## src/rtl/video_sync.sv

```systemverilog
// Free-running raster timing generator: pixel position, blanking and sync pulses.
// Blanking and syncs are registered from the next (x, y) so they align with x/y.
module video_sync #(
  parameter int H_ACTIVE   = 640,
  parameter int H_FRONT    = 16,
  parameter int H_SYNC     = 96,
  parameter int H_BACK     = 48,
  parameter int V_ACTIVE   = 480,
  parameter int V_FRONT    = 10,
  parameter int V_SYNC     = 2,
  parameter int V_BACK     = 33,
  parameter bit H_SYNC_POL = 1'b0,
  parameter bit V_SYNC_POL = 1'b0
) (
  input  logic       clk,
  input  logic       rst,
  output logic       blanking,
  output logic       h_sync,
  output logic       v_sync,
  output logic [9:0] x,
  output logic [9:0] y
);

  localparam int H_TOTAL  = H_ACTIVE + H_FRONT + H_SYNC + H_BACK;
  localparam int V_TOTAL  = V_ACTIVE + V_FRONT + V_SYNC + V_BACK;
  localparam int HS_START = H_ACTIVE + H_FRONT;
  localparam int HS_END   = HS_START + H_SYNC;
  localparam int VS_START = V_ACTIVE + V_FRONT;
  localparam int VS_END   = VS_START + V_SYNC;

  generate
    if (H_TOTAL > 1024 || V_TOTAL > 1024) begin : g_total_check
      $error("video_sync: H_TOTAL and V_TOTAL must not exceed 1024");
    end
  endgenerate

  logic [9:0] x_q, x_d, y_q, y_d;
  logic       blank_q, blank_d;
  logic       hs_q, hs_d;
  logic       vs_q, vs_d;
  logic [10:0] x_ext, y_ext;

  always_comb begin
    x_d = x_q + 10'd1;
    y_d = y_q;
    if (x_q == 10'(H_TOTAL - 1)) begin
      x_d = '0;
      if (y_q == 10'(V_TOTAL - 1)) y_d = '0;
      else                         y_d = y_q + 10'd1;
    end
    // 11-bit compares so range ends equal to 1024 stay representable
    x_ext   = {1'b0, x_d};
    y_ext   = {1'b0, y_d};
    blank_d = (x_ext >= 11'(H_ACTIVE)) || (y_ext >= 11'(V_ACTIVE));
    hs_d    = ((x_ext >= 11'(HS_START)) && (x_ext < 11'(HS_END))) ? H_SYNC_POL : ~H_SYNC_POL;
    vs_d    = ((y_ext >= 11'(VS_START)) && (y_ext < 11'(VS_END))) ? V_SYNC_POL : ~V_SYNC_POL;
  end

  always_ff @(posedge clk or negedge rst) begin
    if (!rst) begin
      x_q     <= '0;
      y_q     <= '0;
      blank_q <= 1'b0;
      hs_q    <= ~H_SYNC_POL;
      vs_q    <= ~V_SYNC_POL;
    end else begin
      x_q     <= x_d;
      y_q     <= y_d;
      blank_q <= blank_d;
      hs_q    <= hs_d;
      vs_q    <= vs_d;
    end
  end

  assign x        = x_q;
  assign y        = y_q;
  assign blanking = blank_q;
  assign h_sync   = hs_q;
  assign v_sync   = vs_q;

endmodule

```

## config.mk

```make
export PLATFORM = asap7
export DESIGN_NAME = video_sync
export DESIGN_NICKNAME = d
export VERILOG_FILES = /design/src/rtl/video_sync.sv
export SDC_FILE = /design/constraint.sdc
export NUM_CORES = 1
export LEC_CHECK = 0
export BUFFER_PORTS_ARGS = -buffer_cell BUFx2_ASAP7_75t_R
export CORE_AREA = 1 1 8 6.5
export CORNER = BC
export CTS_BUF_LIST = BUFx8_ASAP7_75t_R
export DETAILED_ROUTE_END_ITERATION = 6
export DIE_AREA = 0 0 9 7.5
export PLACE_DENSITY = 0.84
export REMOVE_ABC_BUFFERS = 1
export SYNTH_ARGS = -nofsm -noshare
export SYNTH_HDL_FRONTEND = slang
export SYNTH_SLANG_ARGS = --single-unit
```

## constraint.sdc

```tcl
# times in ps, capacitances in fF
create_clock -name clk -period 180 [get_ports clk]
set_input_delay 18 -clock clk [delete_from_list [all_inputs] [get_ports clk]]
set_output_delay 18 -clock clk [all_outputs]
set_load 5 [all_outputs]
```

==> out/metrics.cfg <==
[outcome]
status = finished, violations left
violations = negative setup slack

[drt]
highest_layer = M5
drt-pass1-iter-count = 3
avgRoutedWirePerCell_um = 1.57
routedLengthm2_um = 140
routed_wl_um = 385
drt_iter0_markers = 30
vias_per_cell = 5.81
m3_length_um = 189
ant_nets = 0
drc = 0
vias = 1424
wl_m4_um = 41

[synth]
synth_area_um2 = 18.1
syn_avg_cell_area_um2 = 0.146
synthArstFlopShare = 1.00
ys_seq_elements = 23
ys_seq_area_frac = 0.482
synth_cell_type_count = 28
synthFlopType = DFFASRHQNx1
yosysWarnings = 1
syn_inst = 124

[setup_path]
cp_slowest_cell = DFFASRHQNx1
path_max_fanout = 10
max_stage_delay_ps = 43
path_cells = OR5x1, BUFx3, OR3x1, XNOR2x1, AND3x1, OR4x1
cp_num_buf_inv = 1
critical_path.top_delay_family = simple AND/OR/NAND/NOR gates
critPathCaptureType = register
required_ps = 211
cp-start-kind = register
arrival_ps = 227
crit_type = register to register

[cells_and_area]
antenna_cells = 0
post-route-util = 0.670
drive_gt1_frac = 0.390
final_cell_mix = BUFx3, INVx1, BUFx2
syn_to_final_growth_pct = 39.2
final_nets = 208
final_area_um2 = 25.2
final_common_cell = BUFx3

[floorplan]
start_util = 0.481
ioPinCount = 25
num_rows = 20
die_w_um = 9
coreArea_um2 = 37.6
dieHeight_um = 7.50
die_area_um2 = 67.5

[global_route]
grt_pass1_vias = 1351
grt_pass1_wl_um = 613
grt_use_total = 0.0725
grt_overflow = 0
grt_max_degree = 24

[placement]
gp_routability_congestion = 0.488
port_buffers = 24
placed_area_um2 = 24.5
hpwl_um = 298

[sta]
fmax_mhz = 5100
period_needed_ps = 196
skew_ps = 1.51
setup-violations-final = 6
hold_ws_ps = 5.06
maxSlewViolCount = 0
tightest_slew_ps = 79.0
rsz0062_at_grt = yes
finalCritPeriodShare = 1.09
final-hold-violation-count = 0
setup_ws_ps = -16.0
slew_headroom = 0.753
fin_setup_tns_ps = -66.4

[clock_network]
cts_resized = 0
cts_buffer_depth = 2
cts.htree.levels = 1
tritoncts = built
root_buffer = BUFx8
clk_latency_ps = 35
numCtsBuffers = 3
postCtsSetupBuffers = 0
clkTransAtPathRegs_ps = 13
cts.sinks = 23

[pwr]
p_leak_nw = 16.2
power_mw = 0.268
ir_drop_mv = 4.66
power_density_mw_per_mm2 = 10600

[job]
drv_cap = 0

[hold_path]
holdCritPathClass = input pin to async pin

[power breakdown]
group / total, mW / leakage [nW] / switching, mW / internal (mW)
clock network: 0.141 / 0.489 / 0.0635 / 0.0776
registers: 0.118 / 2.45 / 0 / 0.118
logic: 0.00927 / 13.2 / 0.00848 / 0.000767
[synthesized netlist by cell type (all sizes together), types with 3 or more instances]
library cell  count  share of area
OR3              10          0.048
AND2              4          0.019
INV              27          0.065
AO21              5          0.024
NOR2              7          0.034
DFFASRHQN        23           0.48
OR4               9          0.051
XNOR2            11          0.099
AND3              4          0.019
BUF               3          0.018
OR5               4          0.026
[stage by stage]
stage,cells,setup slack [ps]
after floorplan,143,-52.4
after global placement,240,-12.4
after detailed placement,240,-14.1
after CTS,245,-15.6
after global routing,245,-21.2
final,245,-16.0
[flip-flops by register name (all words and copies together), names as in the netlist]
signal    count
y            10
v_sync        1
blanking      1
h_sync        1
x            10
[final cells by class]
cell class / count / area, um2
Inverter: 27 / 1.18
Tie cell: 23 / 1.01
Sequential cell: 23 / 8.72
Fill cell: 200 / 12.4
Tap cell: 40 / 1.17
Multi-Input combinational cell: 70 / 7.83
Clock inverter: 1 / 0.0583
Timing Repair Buffer: 58 / 4.71
Clock buffer: 3 / 0.525
[path summary, 6_finish.rpt]
kind | startpoint | end | slack [ps] | depth (start not counted)
max | x[3] | blanking | -16 | 6
min | rst | x[7] | 5 | 2
min reg2reg | x[0] | x[0] | 46 | 1
min in group clk | x[0] | x[0] | 46 | 1
max in group asynchronous | rst | v_sync | 139 | 2
max reg2reg | x[3] | blanking | -16 | 6
[what timing repair did]
action / 4_1_cts / 5_1_grt
endpoints found under the hold margin: 21 / 0
gates cloned: 0 / 0
setup endpoints to repair: 6 / 7
hold buffers: 1 / 0
[kinds of logic after synthesis]
family                 count (synthesis)  share of synthesized area
buffers and inverters                 30                     0.0830
AO/OA/AOI/OAI                         12                     0.0733
flip-flops                            23                      0.482
other                                  1                    0.00242
AND/OR/NAND/NOR                       46                      0.251
XOR/XNOR                              12                      0.108
[metal layers]
metal | vias up | GRT usage
M7 | - | 0
M6 | 0 | 0
M5 | 0 | 0.0253
M4 | 20 | 0.0239
M3 | 99 | 0.145
M2 | 760 | 0.162
M1 | 545 | -
Power figures use the tool's default switching activity.
